Note: the PDK is modified. The flow below ran on ASAP7 with modified .lib files, in which the cells' delays, pin capacitances and power were randomly rescaled. The results are therefore not those of the original ASAP7. The other PDK files (.lef, .gds, wire RC) are unchanged.

## src/rtl/arith_pkg.sv

```systemverilog
// Shared arithmetic-unit definitions: sequencer state codes and default width.
// Both the divider and the shift/add multiplier controls can import this.
package arith_pkg;

    localparam int W_DEF = 4;

    typedef enum logic [2:0] {
        S_IDLE  = 3'b000,
        S_SHIFT = 3'b001,
        S_SUB   = 3'b010,
        S_DONE  = 3'b011
    } state_t;

endpackage

```

## src/rtl/div_datapath.sv

```systemverilog
// Restoring-divider datapath: A/Q/M registers, (W+1)-bit subtractor,
// iteration counter and the held quotient/remainder result registers.
module div_datapath
    import arith_pkg::*;
#(
    parameter int W = W_DEF
) (
    input  logic         clk,
    input  logic         reset,
    input  logic         load,
    input  logic         shift,
    input  logic         sub_step,
    input  logic         commit,
    input  logic         load_zero,
    input  logic [W-1:0] dividend,
    input  logic [W-1:0] divisor,
    output logic         borrow,
    output logic         last,
    output logic [W-1:0] quotient,
    output logic [W-1:0] remainder,
    output logic         div_by_zero
);

    localparam int CW = $clog2(W + 1);

    logic [W:0]    r_a;
    logic [W-1:0]  r_q;
    logic [W-1:0]  r_m;
    logic [CW-1:0] r_count;
    logic [W-1:0]  r_quot;
    logic [W-1:0]  r_rem;
    logic          r_dbz;

    logic [W+1:0]  w_diff;
    logic [W:0]    w_a_new;
    logic [W-1:0]  w_q_new;

    // Extra top bit of the difference acts as the borrow flag.
    assign w_diff  = {1'b0, r_a} - {2'b00, r_m};
    assign borrow  = w_diff[W+1];
    assign w_a_new = borrow ? r_a : w_diff[W:0];
    assign w_q_new = {r_q[W-1:1], ~borrow};
    assign last    = (r_count == CW'(1));

    always_ff @(posedge clk or posedge reset) begin
        if (reset) begin
            r_a     <= '0;
            r_q     <= '0;
            r_m     <= '0;
            r_count <= '0;
            r_quot  <= '0;
            r_rem   <= '0;
            r_dbz   <= 1'b0;
        end else begin
            if (load) begin
                r_a     <= '0;
                r_q     <= dividend;
                r_m     <= divisor;
                r_count <= CW'(W);
                r_dbz   <= 1'b0;
            end else if (shift) begin
                {r_a, r_q} <= {r_a[W-1:0], r_q, 1'b0};
            end else if (sub_step) begin
                r_a     <= w_a_new;
                r_q     <= w_q_new;
                r_count <= r_count - CW'(1);
            end
            if (commit) begin
                r_quot <= w_q_new;
                r_rem  <= w_a_new[W-1:0];
            end
            if (load_zero) begin
                r_quot <= '1;
                r_rem  <= dividend;
                r_dbz  <= 1'b1;
            end
        end
    end

    assign quotient    = r_quot;
    assign remainder   = r_rem;
    assign div_by_zero = r_dbz;

endmodule

```

## src/rtl/restoring_divider.sv

```systemverilog
// Sequential unsigned restoring divider: start/done control FSM driving
// div_datapath, one quotient bit per shift/subtract pair.
module restoring_divider
    import arith_pkg::*;
#(
    parameter int W = W_DEF
) (
    input  logic         clk,
    input  logic         reset,
    input  logic         start,
    input  logic [W-1:0] dividend,
    input  logic [W-1:0] divisor,
    output logic [W-1:0] quotient,
    output logic [W-1:0] remainder,
    output logic         busy,
    output logic         done,
    output logic         div_by_zero
);

    state_t r_state;
    state_t w_next;

    logic w_load;
    logic w_shift;
    logic w_sub_step;
    logic w_commit;
    logic w_load_zero;
    logic w_borrow;
    logic w_last;

    always_ff @(posedge clk or posedge reset) begin
        if (reset) r_state <= S_IDLE;
        else       r_state <= w_next;
    end

    always_comb begin
        w_next      = r_state;
        w_load      = 1'b0;
        w_shift     = 1'b0;
        w_sub_step  = 1'b0;
        w_commit    = 1'b0;
        w_load_zero = 1'b0;
        busy        = 1'b0;
        done        = 1'b0;
        case (r_state)
            S_IDLE: begin
                if (start) begin
                    if (divisor != '0) begin
                        w_load = 1'b1;
                        w_next = S_SHIFT;
                    end else begin
                        w_load_zero = 1'b1;
                        w_next      = S_DONE;
                    end
                end
            end
            S_SHIFT: begin
                busy    = 1'b1;
                w_shift = 1'b1;
                w_next  = S_SUB;
            end
            S_SUB: begin
                busy       = 1'b1;
                w_sub_step = 1'b1;
                if (w_last) begin
                    w_commit = 1'b1;
                    w_next   = S_DONE;
                end else begin
                    w_next = S_SHIFT;
                end
            end
            S_DONE: begin
                busy   = 1'b1;
                done   = 1'b1;
                w_next = S_IDLE;
            end
            default: w_next = S_IDLE;
        endcase
    end

    div_datapath #(.W(W)) u_dp (
        .clk         (clk),
        .reset       (reset),
        .load        (w_load),
        .shift       (w_shift),
        .sub_step    (w_sub_step),
        .commit      (w_commit),
        .load_zero   (w_load_zero),
        .dividend    (dividend),
        .divisor     (divisor),
        .borrow      (w_borrow),
        .last        (w_last),
        .quotient    (quotient),
        .remainder   (remainder),
        .div_by_zero (div_by_zero)
    );

endmodule
```

## config.mk

```make
export PLATFORM = asap7
export DESIGN_NAME = restoring_divider
export DESIGN_NICKNAME = d
export VERILOG_FILES = /design/src/rtl/arith_pkg.sv /design/src/rtl/div_datapath.sv /design/src/rtl/restoring_divider.sv
export SDC_FILE = /design/constraint.sdc
export NUM_CORES = 1
export LEC_CHECK = 0
export ABC_AREA = 1
export BUFFER_PORTS_ARGS = -buffer_cell BUFx4_ASAP7_75t_R
export CORE_UTILIZATION = 58
export CORNER = WC
export DETAILED_ROUTE_END_ITERATION = 10
export GPL_ROUTABILITY_DRIVEN = 0
export PLACE_DENSITY = 0.82
export SKIP_LAST_GASP = 1
export SLEW_MARGIN = 20
export SYNTH_ARGS = -nofsm -noshare
export SYNTH_HDL_FRONTEND = slang
export SYNTH_SLANG_ARGS = --single-unit
export WC_NLDM_LIB_FILES = /design/modified/asap7sc7p5t_AO_RVT_SS_nldm_211120.lib /design/modified/asap7sc7p5t_INVBUF_RVT_SS_nldm_220122.lib /design/modified/asap7sc7p5t_OA_RVT_SS_nldm_211120.lib /design/modified/asap7sc7p5t_SIMPLE_RVT_SS_nldm_211120.lib /design/modified/asap7sc7p5t_SEQ_RVT_SS_nldm_220123.lib
```

## constraint.sdc

```tcl
# times in ps, capacitances in fF
create_clock -name clk -period 1477 [get_ports clk]
set_input_delay 295.4 -clock clk [delete_from_list [all_inputs] [get_ports clk]]
set_output_delay 295.4 -clock clk [all_outputs]
set_load 2 [all_outputs]
```

## asap7_excerpts/config.mk

```make
# Some lines of asap7/config.mk
# A value set with ?= is a default, which the design's own settings replace.
export DONT_USE_CELLS          = *x1p*_ASAP7* *xp*_ASAP7*
export DONT_USE_CELLS          += SDF* ICG*
export PLACE_DENSITY ?= 0.60
export MIN_ROUTING_LAYER       ?= M2
export MIN_CLK_ROUTING_LAYER   ?= M4
export MAX_ROUTING_LAYER       ?= M7
```

## asap7_excerpts/tech.lef

```lef
# Some lines of asap7/lef/asap7_tech_1x_201209.lef
LAYER M1
  TYPE ROUTING ;
  DIRECTION VERTICAL ;
  PITCH 0.036 ;
  WIDTH 0.018 ;
END M1
LAYER M2
  TYPE ROUTING ;
  DIRECTION HORIZONTAL ;
  WIDTH 0.018 ;
  PITCH 0.045 0.036 ;
END M2
LAYER M3
  TYPE ROUTING ;
  DIRECTION VERTICAL ;
  PITCH 0.036 ;
  WIDTH 0.018 ;
END M3
LAYER M4
  TYPE ROUTING ;
  DIRECTION HORIZONTAL ;
  PITCH 0.048 ;
  WIDTH 0.024 ;
END M4
LAYER M5
  TYPE ROUTING ;
  DIRECTION VERTICAL ;
  PITCH 0.048 ;
  WIDTH 0.024 ;
END M5
LAYER M6
  TYPE ROUTING ;
  DIRECTION HORIZONTAL ;
  PITCH 0.064 ;
  WIDTH 0.032 ;
END M6
LAYER M7
  TYPE ROUTING ;
  DIRECTION VERTICAL ;
  PITCH 0.064 ;
  WIDTH 0.032 ;
  TYPE ROUTING ;
  DIRECTION VERTICAL ;
END M7
# Some lines of asap7/lef/asap7sc7p5t_28_R_1x_220121a.lef
SITE asap7sc7p5t
  CLASS CORE ;
  SIZE 0.054 BY 0.270 ;
END asap7sc7p5t
```

## asap7_excerpts/setRC.tcl

```tcl
# Some lines of asap7/setRC.tcl
# kohm/um and fF/um, for estimates until the routed wires are extracted.
set_layer_rc -layer M2 -resistance 4.62311E-02 -capacitance 1.84542E-01
set_layer_rc -layer M3 -resistance 3.63251E-02 -capacitance 1.53955E-01
set_layer_rc -layer M4 -resistance 2.03083E-02 -capacitance 1.89434E-01
set_layer_rc -layer M5 -resistance 1.93005E-02 -capacitance 1.71593E-01
set_layer_rc -layer M6 -resistance 1.18619E-02 -capacitance 1.76146E-01
set_layer_rc -layer M7 -resistance 1.25311E-02 -capacitance 1.47030E-01
set_wire_rc -signal -resistance 3.23151E-02 -capacitance 1.73323E-01
set_wire_rc -clock -resistance 5.13971E-02 -capacitance 1.44549E-01
```

## asap7_excerpts/modified/cells.lib

```liberty
/* modified .lib: these are not the original PDK's values */
/* Excerpt of the modified library that the flow read. It holds, for a selection of cell families,
   the type with the most instances after synthesis (run 1). It also covers part of the worst setup
   path after synthesis (run 1). Some of that path's arcs have their delay table, with only the
   index points near the path's slews and loads. The other tables are samples, cut to their first
   index points. All files have the units and conditions of the first. Other cells, attributes and
   tables are omitted. */
/* /design/modified/asap7sc7p5t_AO_RVT_SS_nldm_211120.lib (modified) */
library (asap7sc7p5t_AO_RVT_SS_nldm_211120) {
  delay_model : table_lookup;
  capacitive_load_unit (1,ff);
  leakage_power_unit : "1pW";
  time_unit : "1ps";
  voltage_unit : "1V";
  nom_voltage : 0.63;
  lu_table_template (delay_template_7x7_x1) {
    variable_1 : input_net_transition;
    variable_2 : total_output_net_capacitance;
  }
  power_lut_template (power_template_7x7_x1) {
    variable_1 : input_transition_time;
    variable_2 : total_output_net_capacitance;
  }
  cell (AO21x1_ASAP7_75t_R) {
    area : 0.08748;
    leakage_power () {
      value : 1691.3;
    }
    pin (Y) {
      direction : output;
      function : "(A1 * A2) + (B)";
      timing () {
        related_pin : "A1";
        timing_sense : positive_unate;
        timing_type : combinational;
        cell_rise (delay_template_7x7_x1) {
          index_1 ("5, 10, 20");
          index_2 ("0.72, 1.44");
          values ( \
            "23.7945, 28.8578", \
            "25.0121, 30.0784", \
            "27.3672, 32.4004" \
          );
        }
      }
      internal_power () {
        related_pin : "B";
        when : "(!A1 * !A2)";
        rise_power (power_template_7x7_x1) {
          index_1 ("5, 10, 20");
          index_2 ("0.72, 1.44, 2.88");
          values ( \
            "0.0949525, 0.0980674, 0.100448", \
            "0.0922021, 0.0954375, 0.0980429", \
            "0.087145, 0.0900077, 0.0932492" \
          );
        }
      }
    }
    pin (A1) {
      direction : input;
      capacitance : 0.607117;
    }
    pin (A2) {
      direction : input;
      capacitance : 0.623337;
    }
    pin (B) {
      direction : input;
      capacitance : 0.624386;
    }
  }
}
/* /design/modified/asap7sc7p5t_INVBUF_RVT_SS_nldm_220122.lib (modified) */
library (asap7sc7p5t_INVBUF_RVT_SS_nldm_211120) {
  lu_table_template (delay_template_7x7_x1) {
    variable_1 : input_net_transition;
    variable_2 : total_output_net_capacitance;
  }
  cell (BUFx2_ASAP7_75t_R) {
    area : 0.0729;
    pin (Y) {
      direction : output;
      function : "A";
      timing () {
        related_pin : "A";
        timing_sense : positive_unate;
        timing_type : combinational;
        cell_fall (delay_template_7x7_x1) {
          index_1 ("80, 160, 320");
          index_2 ("5.76, 11.52, 23.04");
          values ( \
            "87.3427, 107.173, 145.285", \
            "108.381, 128.721, 167.08", \
            "135.693, 156.736, 195.242" \
          );
        }
      }
    }
    pin (A) {
      direction : input;
      capacitance : 0.67871;
    }
  }
  cell (BUFx6f_ASAP7_75t_R) {
    area : 0.1458;
    leakage_power () {
      value : 6958.98;
    }
    pin (Y) {
      direction : output;
      function : "A";
    }
    pin (A) {
      direction : input;
      capacitance : 1.49978;
    }
  }
  cell (INVx1_ASAP7_75t_R) {
    area : 0.04374;
    leakage_power () {
      value : 565.726;
    }
    pin (Y) {
      direction : output;
      function : "!A";
      timing () {
        related_pin : "A";
        timing_sense : negative_unate;
        timing_type : combinational;
        cell_rise (delay_template_7x7_x1) {
          index_1 ("5, 10");
          index_2 ("0.72, 1.44");
          values ( \
            "16.8913, 24.8596", \
            "19.8994, 27.9227" \
          );
        }
      }
    }
    pin (A) {
      direction : input;
      capacitance : 0.584554;
    }
  }
}
/* /design/modified/asap7sc7p5t_OA_RVT_SS_nldm_211120.lib (modified) */
library (asap7sc7p5t_OA_RVT_SS_nldm_211120) {
  lu_table_template (delay_template_7x7_x1) {
    variable_1 : input_net_transition;
    variable_2 : total_output_net_capacitance;
  }
  cell (OAI21x1_ASAP7_75t_R) {
    area : 0.11664;
    leakage_power () {
      value : 2252.87;
    }
    pin (Y) {
      direction : output;
      function : "(!A1 * !A2) + (!B)";
      timing () {
        related_pin : "A1";
        timing_sense : negative_unate;
        timing_type : combinational;
        cell_rise (delay_template_7x7_x1) {
          index_1 ("5, 10");
          index_2 ("0.72, 1.44");
          values ( \
            "15.2632, 19.9862", \
            "16.6881, 21.3887" \
          );
        }
      }
    }
    pin (A1) {
      direction : input;
      capacitance : 1.14135;
    }
    pin (A2) {
      direction : input;
      capacitance : 0.970547;
    }
    pin (B) {
      direction : input;
      capacitance : 1.29599;
    }
  }
}
/* /design/modified/asap7sc7p5t_SIMPLE_RVT_SS_nldm_211120.lib (modified) */
library (asap7sc7p5t_SIMPLE_RVT_SS_nldm_211120) {
  lu_table_template (delay_template_7x7_x1) {
    variable_1 : input_net_transition;
    variable_2 : total_output_net_capacitance;
  }
  power_lut_template (power_template_7x7_x1) {
    variable_1 : input_transition_time;
    variable_2 : total_output_net_capacitance;
  }
  cell (AND3x1_ASAP7_75t_R) {
    area : 0.08748;
    leakage_power () {
      value : 2110.92;
    }
    pin (Y) {
      direction : output;
      function : "(A * B * C)";
      timing () {
        related_pin : "A";
        timing_sense : positive_unate;
        timing_type : combinational;
        cell_rise (delay_template_7x7_x1) {
          index_1 ("5, 10, 20");
          index_2 ("0.72, 1.44, 2.88");
          values ( \
            "33.9811, 40.1628, 50.8871", \
            "35.2638, 41.4091, 52.164", \
            "38.204, 44.3673, 55.1147" \
          );
        }
      }
      internal_power () {
        related_pin : "C";
        rise_power (power_template_7x7_x1) {
          index_1 ("5, 10, 20");
          index_2 ("0.72, 1.44, 2.88");
          values ( \
            "0.0549243, 0.0569653, 0.0590639", \
            "0.0536135, 0.0556092, 0.0577057", \
            "0.0517876, 0.053657, 0.0557085" \
          );
        }
      }
    }
    pin (A) {
      direction : input;
      capacitance : 0.488315;
    }
    pin (B) {
      direction : input;
      capacitance : 0.454908;
    }
    pin (C) {
      direction : input;
      capacitance : 0.454205;
    }
  }
  cell (FAx1_ASAP7_75t_R) {
    area : 0.20412;
    leakage_power () {
      value : 2787.85;
    }
    pin (CON) {
      direction : output;
      function : "(!A * !B) + (!A * !CI) + (!B * !CI)";
      timing () {
        related_pin : "A";
        timing_sense : negative_unate;
        timing_type : combinational;
        cell_rise (delay_template_7x7_x1) {
          index_1 ("5, 10");
          index_2 ("0.72, 1.44, 2.88");
          values ( \
            "42.6654, 56.3145, 83.3834", \
            "45.1577, 58.8485, 85.9822" \
          );
        }
      }
    }
    pin (SN) {
      direction : output;
      function : "(A * B * !CI) + (A * !B * CI) + (!A * B * CI) + (!A * !B * !CI)";
    }
    pin (A) {
      direction : input;
      capacitance : 2.00089;
    }
    pin (B) {
      direction : input;
      capacitance : 2.18933;
    }
    pin (CI) {
      direction : input;
      capacitance : 1.66136;
    }
  }
  cell (NAND2x1_ASAP7_75t_R) {
    area : 0.08748;
    leakage_power () {
      value : 734.328;
    }
    pin (Y) {
      direction : output;
      function : "(!A) + (!B)";
      timing () {
        related_pin : "A";
        timing_sense : negative_unate;
        timing_type : combinational;
        cell_rise (delay_template_7x7_x1) {
          index_1 ("20, 40, 80");
          index_2 ("1.44, 2.88, 5.76");
          values ( \
            "34.6667, 47.654, 73.3259", \
            "44.9092, 58.122, 83.2869", \
            "60.7475, 77.7262, 104.449" \
          );
        }
      }
    }
    pin (A) {
      direction : input;
      capacitance : 1.28561;
    }
    pin (B) {
      direction : input;
      capacitance : 1.28498;
    }
  }
  cell (NOR2x1_ASAP7_75t_R) {
    area : 0.08748;
    leakage_power () {
      value : 1771.81;
    }
    pin (Y) {
      direction : output;
      function : "(!A * !B)";
      timing () {
        related_pin : "A";
        timing_sense : negative_unate;
        timing_type : combinational;
        cell_rise (delay_template_7x7_x1) {
          index_1 ("5, 10");
          index_2 ("0.72, 1.44");
          values ( \
            "16.5942, 22.1278", \
            "18.5364, 24.1111" \
          );
        }
      }
    }
    pin (A) {
      direction : input;
      capacitance : 1.23167;
    }
    pin (B) {
      direction : input;
      capacitance : 1.25191;
    }
  }
  cell (OR2x2_ASAP7_75t_R) {
    area : 0.08748;
    leakage_power () {
      value : 2231.08;
    }
    pin (Y) {
      direction : output;
      function : "(A) + (B)";
      timing () {
        related_pin : "A";
        timing_sense : positive_unate;
        timing_type : combinational;
        cell_rise (delay_template_7x7_x1) {
          index_1 ("5, 10, 20");
          index_2 ("1.44, 2.88");
          values ( \
            "36.0464, 43.3786", \
            "38.6485, 45.9737", \
            "43.5789, 50.8852" \
          );
        }
      }
    }
    pin (A) {
      direction : input;
      capacitance : 0.454113;
    }
    pin (B) {
      direction : input;
      capacitance : 0.467348;
    }
  }
  cell (TIEHIx1_ASAP7_75t_R) {
    area : 0.04374;
    leakage_power () {
      value : 1.33165;
    }
    pin (H) {
      direction : output;
      function : "1";
    }
  }
  cell (XNOR2x2_ASAP7_75t_R) {
    area : 0.16038;
    leakage_power () {
      value : 2656.77;
    }
    pin (Y) {
      direction : output;
      function : "(A * B) + (!A * !B)";
      timing () {
        related_pin : "A";
        timing_sense : positive_unate;
        timing_type : combinational;
        when : "B";
        cell_rise (delay_template_7x7_x1) {
          index_1 ("5, 10");
          index_2 ("1.44, 2.88");
          values ( \
            "39.9601, 47.3348", \
            "41.6185, 48.9957" \
          );
        }
      }
    }
    pin (A) {
      direction : input;
      capacitance : 1.18187;
    }
    pin (B) {
      direction : input;
      capacitance : 1.12502;
    }
  }
}
/* /design/modified/asap7sc7p5t_SEQ_RVT_SS_nldm_220123.lib (modified) */
library (asap7sc7p5t_SEQ_RVT_SS_nldm_220123) {
  lu_table_template (delay_template_7x7) {
    variable_1 : input_net_transition;
    variable_2 : total_output_net_capacitance;
  }
  power_lut_template (passive_power_template_7x1) {
    variable_1 : input_transition_time;
  }
  cell (DFFASRHQNx1_ASAP7_75t_R) {
    area : 0.37908;
    leakage_power () {
      value : 2763.03;
    }
    pin (QN) {
      direction : output;
      function : "IQN";
      timing () {
        related_pin : "CLK";
        timing_sense : non_unate;
        timing_type : rising_edge;
        cell_fall (delay_template_7x7) {
          index_1 ("5, 10");
          index_2 ("1.44, 2.88, 5.76");
          values ( \
            "127.372, 147.529, 176.71", \
            "130.003, 150.165, 179.326" \
          );
        }
      }
    }
    pin (CLK) {
      direction : input;
      capacitance : 0.538138;
      internal_power () {
        when : "(!D * !RESETN * !SETN * !QN)";
        rise_power (passive_power_template_7x1) {
          index_1 ("5, 10");
          values ( \
            "0.17406, 0.172771" \
          );
        }
      }
    }
    pin (D) {
      direction : input;
      capacitance : 0.654486;
    }
    pin (RESETN) {
      direction : input;
      capacitance : 0.872991;
    }
    pin (SETN) {
      direction : input;
      capacitance : 1.27275;
    }
    ff (IQN,IQNN) {
      clear : "!SETN";
      clocked_on : "CLK";
      next_state : "!D";
      preset : "!RESETN";
    }
  }
}
```

(results with the modified .lib)
# == Cells and area after synthesis (run 1), for the excerpt's cell types ==
# synth_cell_usage
cell,count,total_area_um2
DFFASRHQNx1,27,10.235
INVx1,24,1.050
AND3x1,19,1.662
AO21x1,13,1.137
OAI21x1,6,0.700
NOR2x1,6,0.525
BUFx6f,3,0.437
XNOR2x2,2,0.321
NAND2x1,2,0.175
BUFx2,2,0.146
FAx1,1,0.204
OR2x2,1,0.087
TIEHIx1,1,0.044
types not in the excerpt (20),66,9.827
total,173,26.550

# == Cell delays on the worst setup path before layout (run 1) ==
# Ideal clock, no wire load.
# synth_launch
path_type,reg2out
launch_clk_at_ps,0.0
# synth_path_arcs
cell,pins,edge_in_out,input_transition_ps,output_load_fF,cell_delay_ps
DFFASRHQNx1,CLK->QN,rise->fall,0.0,4.47,161.0
BUFx2,A->Y,fall->fall,106.5,6.18,95.8
NAND2x1,A->Y,fall->rise,54.9,2.60,62.6
# synth_capture
t_arrival_ps,319.4
required_time_ps,1181.6
path_slack_ps,862.2

(results with the modified .lib)
==> flow_summary.yaml, run 1 <==
drt:
  viasPerCell: 6.457
  ant_nets: 0
  m2Wirelength_um: 158
  drt_wl_total_um: 465
  drtPass1Iterations: 4
  wl_m3_um: 252
  wl_m4_um: 40
  drc: 0
  routedWlPerCell_um: 1.729
  dr.first_iter.drc_count: 24
  vias: 1737
pwr:
  p_clk_frac: 0.064
  p_int_mw: 0.05774
  combPwrFrac: 0.670
  switching_share: 0.4992
  peakVddDrop_uv: 871.1
  power_switching_mw: 0.05784
  p_leak_nw: 292.4
  power_density_nw_per_um2: 3747
  p_seq_frac: 0.266
die:
  die_h_um: 8.765
  core_sq_um: 43.39
  dieArea_sq_um: 76.83
  row_count: 24
  ioPinCount: 22
  chipWidth_um: 8.765
  start_util: 0.6119
timing:
  setup_ws_ps: 626.6
  maxSlewViolCount: 0
  relSlewSlack: 0.3296
  post-route-period-util: 0.5757
  finalHoldViolCount: 0
  fin_skew_ps: 17.74
  timing.setup.tns_ps: 0
  worst_pin_slew_ps: 214.5
  rsz0062_at_grt: "false"
  setup_viol: 0
  holdWs_ps: 113.4
  final.min_clock_period_ps: 850.4
  timing.fmax_mhz: 1176
critical_path:
  slowest_delay_ps: 209
  crit_chain: "BUFx2, NAND2x1, BUFx4"
  slowest_stage: "DFFASRHQNx1"
  critPathRequiredTime_ps: 1182
  crit_type: "flop to output port"
  critPathArrivalTime_ps: 555
  r2r_cells: 6
  startpoint_type: "flop"
  critPathCaptureType: "output port"
  worstPathMaxFanout: 7
min_path:
  min_path_type: "flop to flop"
  hold_depth: 1
clock_network:
  clkTransAtPathRegs_ps: 117
  cts_tree: "done"
  hold_buffers: 0
  clock-sinks: 27
  htreeDepth: 1
  cts_resized: 0
  clock_path_buffers: 2
  post-cts-setup-buffers: 0
  insertion_delay_ps: 120
  root_buffer: "BUFx2"
  cts_made_buffers: 3
grt:
  grt_pass1_wl_um: 784
  overflow: 0
  grt_max_degree: 18
  grtUsageTotal: 0.07875
  first_global_vias: 1729
logic_synthesis:
  ys_seq_area_frac: 0.3855
  ys_warn_count: 1
  avgSynthCellArea_sq_um: 0.1535
  synth_area_sq_um: 26.55
  syn_inst: 173
  synth.distinct_cells: 33
  ys_seq_elements: 27
place:
  io_buffers: 21
  dp_cells: 265
  place_ws_ps: 769.0
  dpl.hpwl_um: 373.8
layout:
  layout.nets: 234
  final_cell_mix: "DFFASRHQNx1 (27), TIEHIx1 (27), INVx1 (23)"
  area_delta_synth_final_pct: 16.48
  diodes: 0
  seqCellArea_sq_um: 10.24
  fin_cells: 269
  drive_gt1_frac: 0.3529
  fill_cells: 220
  multi_input_area_sq_um: 13.71
job:
  maxCapViolCount: 0
outcome:
  status: "completed"
final timing paths:
check | from | to | slack (ps)
min in group asynchronous | reset | u_dp.quotient[3] | 189
max in group asynchronous | reset | u_dp.r_m[1] | 1071
min reg2reg | u_dp.r_q[1] | u_dp.quotient[1] | 113
max | r_state[1] | busy | 627
min | u_dp.r_q[1] | u_dp.quotient[1] | 113
max reg2reg | r_state[1] | u_dp.r_a[4] | 874
worst max-delay path, delay by kind of cell, from the launching register on:
| kind | cells | cell delay [ps] |
|---|---|---|
| DFF | 1 | 209 |
| buffers and inverters | 2 | 175 |
| and+or+nand+nor | 1 | 50 |
cell type report:
| class | count | area share |
|---|---|---|
| clock buffers | 3 | 0.007072 |
| well taps | 48 | 0.04526 |
| repair buffers | 24 | 0.07685 |
| inverters | 33 | 0.05611 |
| multi-input cells | 106 | 0.4432 |
| clock inverters | 1 | 0.002357 |
| flip-flops and latches | 27 | 0.3310 |
| tie cells | 27 | 0.03819 |
state kept, by name, indices dropped and copies added (netlist names):
| register | flops |
|---|---|
| u_dp.r_m | 4 |
| u_dp.quotient | 4 |
| u_dp.r_a | 5 |
| u_dp.r_count | 3 |
| u_dp.r_q | 4 |
| u_dp.remainder | 4 |
| r_state | 2 |
| u_dp.div_by_zero | 1 |
cells in the mapped netlist:
cell type	n	share of area
NAND2x2	1	0.0055
FAx1	1	0.0077
AOI22x1	6	0.033
AO31x2	12	0.11
DFFASRHQNx1	27	0.39
AO211x2	4	0.035
AO221x1	4	0.022
BUFx12f	1	0.0099
INVx3	1	0.0027
OAI21x1	6	0.026
INVx2	5	0.011
OA21x2	4	0.015
INVx1	24	0.040
OR2x2	1	0.0033
AND3x1	19	0.063
NOR2x2	1	0.0055
AND3x4	2	0.015
BUFx2	2	0.0055
AO21x1	13	0.043
AND2x2	6	0.020
AOI21x1	7	0.031
INVx6	1	0.0044
NOR2x1	6	0.020
AO21x2	2	0.0077
INVx4	1	0.0033
NAND2x1	2	0.0066
XOR2x2	2	0.012
TIEHIx1	1	0.0016
OAI22x1	2	0.011
INVx5	1	0.0038
BUFx6f	3	0.016
XNOR2x2	2	0.012
AND2x4	3	0.016
cell families (layout without fill, tap and decap cells):
| family | Yosys count | count (layout) | share of synthesized area |
|---|---|---|---|
| compound gates | 60 | 60 | 0.3295 |
| xor+xnor | 4 | 4 | 0.02416 |
| fa+ha+maj | 1 | 1 | 0.007688 |
| buf+inv | 39 | 61 | 0.09665 |
| flops | 27 | 27 | 0.3855 |
| other cells | 1 | 27 | 0.001647 |
| simple gates | 41 | 41 | 0.1549 |
power by group through the flow:
stage,clock network (mW),logic [mW],registers [mW]
3_5_place_dp,0,0.0775,0.0310
6_report,0.00741,0.0777,0.0308
5_1_grt,0.00803,0.0812,0.0314
4_1_cts,0.00748,0.0779,0.0308
2_1_floorplan,0,0.0692,0.0302
3_3_place_gp,0,0.0748,0.0317
metrics by stage:
step                area (sq um)  utilization  power [mW]
detailed placement         30.63       0.7060      0.1086
global placement           30.47       0.7023      0.1065
global route               30.92       0.7127      0.1206
floorplan                  27.69            -     0.09941
finish                     30.92       0.7127      0.1159
CTS                        30.92       0.7127      0.1162
per-layer routing:
| layer | vias up | GRT usage | part of all wire |
|---|---|---|---|
| M7 | - | 0 | 0 |
| M6 | 0 | 0 | 0 |
| M5 | 0 | 0.02469 | 0.030 |
| M4 | 14 | 0.01823 | 0.086 |
| M3 | 90 | 0.1737 | 0.54 |
| M2 | 975 | 0.1642 | 0.34 |
| M1 | 658 | - | - |
(Power assumes the default switching activity.)
==> run 2: changes to the inputs <==
==> constraint.sdc (replaced) <==
# times in ps, capacitances in fF
create_clock -name clk -period 830 [get_ports clk]
set_input_delay 166 -clock clk [delete_from_list [all_inputs] [get_ports clk]]
set_output_delay 166 -clock clk [all_outputs]
set_load 2 [all_outputs]
(results with the modified .lib)
==> run 2 against run 1 <==
Compared with the run above:
- critical path depth fell by 1
- routed wire length rose by 1.7%
- core utilization increased by 0.067 points
- combinational power up 80%
- clock power is 67% higher
- sequential share of layout area hardly changed
- sequential power grew 75%
- final cell count increased by 0.37%
- register-to-register slack lost 670 ps
- critical path type unchanged
- highest routed layer unchanged
==> flow_summary.yaml, run 2 (synthesis gave the netlist of run 1 again) <==
place:
  placed_cell_area_sq_um: 30.47
  io_buffers: 21
  place_ws_ps: 240.6
  dpl.hpwl_um: 385.8
  dp_cells: 263
critical_path:
  slowest_stage: "DFFASRHQNx1"
  crit_type: "flop to output port"
  startpoint_type: "flop"
  critPathCaptureType: "output port"
  critPathArrivalTime_ps: 522
  reg2reg_slack_ps: 206
  worstPathMaxFanout: 7
  crit_chain: "NAND2x1, BUFx4"
  slowest_delay_ps: 244
  critPathRequiredTime_ps: 664
die:
  core_sq_um: 43.39
  ioPinCount: 22
  start_util: 0.6119
  dieArea_sq_um: 76.83
  chipWidth_um: 8.765
  row_count: 24
  die_h_um: 8.765
layout:
  design_area_sq_um: 30.95
  final_cell_mix: "DFFASRHQNx1 (27), TIEHIx1 (27), INVx1 (24)"
  area_delta_synth_final_pct: 16.58
  largest_register: "u_dp.r_a"
  drive_gt1_frac: 0.3514
  fin_cells: 270
  largest_register_ffs: 5
  layout.nets: 235
  fill_cells: 211
  diodes: 0
timing:
  setup_viol: 0
  timing.fmax_mhz: 1454
  holdWs_ps: 71.49
  rsz0062_at_grt: "false"
  post-route-period-util: 0.8289
  finalHoldViolCount: 0
  final.min_clock_period_ps: 688.0
  timing.setup.tns_ps: 0
  fin_skew_ps: 14.19
  setup_ws_ps: 142.0
  relSlewSlack: 0.3278
  maxSlewViolCount: 0
  worst_pin_slew_ps: 215.1
pwr:
  peakVddDrop_uv: 1637
  p_leak_nw: 292.4
  power_density_nw_per_um2: 6662
grt:
  first_global_vias: 1614
  grt_pass1_wl_um: 780
  grtUsageTotal: 0.08093
  overflow: 0
  grt_max_degree: 16
clock_network:
  insertion_delay_ps: 117
  cts_resized: 0
  cts_made_buffers: 3
  clock-sinks: 27
  clock_path_buffers: 2
  cts_tree: "done"
  hold_buffers: 0
  htreeDepth: 1
  clkTransAtPathRegs_ps: 108
  root_buffer: "BUFx2"
  post-cts-setup-buffers: 0
min_path:
  min_path_type: "input port to flop"
outcome:
  status: "completed"
drt:
  dr.first_iter.drc_count: 35
  viasPerCell: 6.437
  vias: 1738
  ant_nets: 0
  drc: 0
  routedWlPerCell_um: 1.752
  drt_wl_total_um: 473
  drtPass1Iterations: 2
job:
  maxCapViolCount: 0
run 2: cell types whose count changed in the layout (fill, tap and decap cells not counted), sizes merged:
cell  change
BUF       +1
run 2: worst paths after layout:
kind                              from                to  depth (start not counted)
max                         r_state[0]              busy                          2
min                        dividend[0]       u_dp.r_q[0]                          3
max reg2reg                 r_state[1]       u_dp.r_a[4]                          7
min reg2reg                u_dp.r_q[3]  u_dp.quotient[3]                          1
max in group asynchronous        reset       u_dp.r_m[3]                          3
min in group asynchronous        reset  u_dp.quotient[2]                          2
run 2: power by group:
group,internal (mW),switching (mW)
sequential,0.0404,0.0135
combinational,0.0599,0.0797
clock,0.00219,0.0102
total,0.103,0.103
run 2: worst max-delay path: cells and delay by family (launching register included):
| kind | cells | cell delay (ps) |
|---|---|---|
| buf+inv | 1 | 83 |
| flops | 1 | 244 |
| simple gates | 1 | 78 |
run 2: per-stage QoR:
stage | total power, mW | util
6_report | 0.2062 | 0.7134
5_1_grt | 0.2141 | 0.7134
4_1_cts | 0.2050 | 0.7083
3_5_place_dp | 0.1926 | 0.7023
3_3_place_gp | 0.1893 | 0.7023
2_1_floorplan | 0.1767 | -
run 2: final cells by class:
class	count	area, sq um	share of cell area
inverter	33	1.735	0.05605
clock buffer	3	0.2187	0.007065
multi-input combinational	106	13.71	0.4428
tap	48	1.400	0.04522
sequential	27	10.24	0.3307
timing repair buffer	25	2.435	0.07866
clock inverter	1	0.04374	0.001413
tie	27	1.181	0.03815
run 2: layer usage:
layer	up-vias	track usage	routed length (um)
M1	660	-	-
M2	943	0.1712	156
M3	118	0.1783	257
M4	17	0.01877	45
M5	0	0.02301	14
M6	0	0	0
M7	-	0	0
==> run 3: changes to the inputs <==
==> constraint.sdc (replaced) <==
# times in ps, capacitances in fF
create_clock -name clk -period 670 [get_ports clk]
set_input_delay 134 -clock clk [delete_from_list [all_inputs] [get_ports clk]]
set_output_delay 134 -clock clk [all_outputs]
set_load 2 [all_outputs]
(results with the modified .lib)
==> run 3 against run 2 <==
Compared with the run above:
- core utilization is 0.37 points higher
- cell area increased by 0.52%
- sequential share of layout area is 0.17 points lower
- sequential power grew 23%
==> flow_summary.yaml, run 3 (synthesis gave the netlist of run 1 again) <==
pwr:
  p_leak_nw: 296.5
  power_density_nw_per_um2: 8236
  peakVddDrop_uv: 1898
layout:
  area_delta_synth_final_pct: 17.19
  largest_register: "u_dp.r_a"
  largest_register_ffs: 5
  layout.nets: 236
  final_cell_mix: "DFFASRHQNx1 (27), TIEHIx1 (27), INVx1 (24)"
  drive_gt1_frac: 0.3543
  utilization: 0.7171
  diodes: 0
  fill_cells: 244
die:
  row_count: 24
  die_h_um: 8.765
  ioPinCount: 22
  chipWidth_um: 8.765
  dieArea_sq_um: 76.83
  start_util: 0.6119
  core_sq_um: 43.39
grt:
  overflow: 0
  first_global_vias: 1677
  grt_max_degree: 19
  grt_util_m4: 0.01609
  top_usage_layer: "M3"
  grtUsageTotal: 0.07898
  gr-usage-m3: 0.1849
  gr-usage-m2: 0.1588
  grt_pass1_wl_um: 779
outcome:
  status: "completed"
critical_path:
  r2r_cells: 7
  worstPathMaxFanout: 7
  reg2reg_to: "u_dp.r_a[4]"
  crit_type: "flop to output port"
  critPathArrivalTime_ps: 490
  crit_path_end: "busy"
  critPathCaptureType: "output port"
  crit_path_start: "r_state[0]"
  critPathRequiredTime_ps: 536
  reg2reg_slack_ps: 55
  reg2reg_from: "r_state[0]"
  startpoint_type: "flop"
clock_network:
  insertion_delay_ps: 118
  cts_tree: "done"
  clock-sinks: 27
  htreeDepth: 1
  cts_made_buffers: 3
  clkTransAtPathRegs_ps: 110
  clock_path_buffers: 2
  cts_resized: 0
  root_buffer: "BUFx2"
timing:
  relSlewSlack: 0.2547
  post-route-period-util: 0.9313
  setup_viol: 0
  finalHoldViolCount: 0
  rsz0062_at_grt: "false"
  fin_skew_ps: 14.98
  final.min_clock_period_ps: 624.0
  holdWs_ps: 38.01
  maxSlewViolCount: 0
  timing.setup.tns_ps: 0
  timing.fmax_mhz: 1603
  worst_pin_slew_ps: 238.5
drt:
  routedWlPerCell_um: 1.756
  dr.first_iter.drc_count: 12
  viasPerCell: 6.465
  ant_nets: 0
  drtPass1Iterations: 2
  drc: 0
  wl_m4_um: 36
  drt_wl_total_um: 476
  vias: 1752
  wl_m3_um: 268
  m2Wirelength_um: 159
min_path:
  min_path_type: "input port to flop"
place:
  io_buffers: 21
  dpl.hpwl_um: 387.4
job:
  maxCapViolCount: 0
-- run 3: changes by cell type in the layout (fill, tap and decap cells not counted), sizes merged --
cell	delta
BUF	+1
-- run 3: worst min-delay path by stage --
stage | slack (ps) | from | endpoint | depth (start not counted)
5_1_grt | 31 | dividend[0] | u_dp.r_q[0] | 3
3_3_place_gp | 115 | u_dp.r_q[3] | u_dp.quotient[3] | 1
2_1_floorplan | 112 | u_dp.r_q[1] | u_dp.quotient[1] | 1
6_report | 38 | dividend[0] | u_dp.r_q[0] | 3
3_5_place_dp | 118 | u_dp.r_q[3] | u_dp.quotient[3] | 1
4_1_cts | 38 | dividend[0] | u_dp.r_q[0] | 3
-- run 3: power breakdown --
part	switching (mW)	leakage, nW	internal (mW)
Combinational	0.0992	249	0.0750
Sequential	0.0161	43.9	0.0501
Clock	0.0128	3.76	0.00272
-- run 3: stage by stage --
step | instance area (sq um) | worst slack, ps | instances | power [mW]
CTS | 30.81 | 13.88 | 268 | 0.2543
global route | 31.11 | 27.08 | 271 | 0.2659
global placement | 30.55 | 101.7 | 264 | 0.2349
finish | 31.11 | 46.01 | 271 | 0.2563
floorplan | 27.69 | 139.6 | 199 | 0.2188
detailed placement | 30.55 | 92.61 | 264 | 0.2389
-- run 3: layout make-up --
type,count,area (sq um),share of cell area
inverter,33,1.735,0.05576
tie,27,1.181,0.03796
clock buffer,3,0.2187,0.007029
tap,48,1.400,0.04499
timing repair buffer,26,2.595,0.08341
multi-input combinational,106,13.71,0.4405
sequential,27,10.24,0.3290
clock inverter,1,0.04374,0.001406
-- run 3: critical path: stages, from the launching register on --
cell	delay, ps
DFFASRHQNx1	224
NAND2x1	69
BUFx4	79
-- run 3: timing repair --
| item | 4_1_cts | 5_1_grt |
|---|---|---|
| hold buffers | 0 | 0 |
| endpoints found under the setup margin | 0 | 1 |
| setup buffers | 0 | 3 |
-- run 3: metal layers --
layer | share of wire | vias to the layer above
M1 | - | 662
M2 | 0.33 | 984
M3 | 0.56 | 93
M4 | 0.076 | 13
M5 | 0.023 | 0
M6 | 0 | 0
M7 | 0 | -
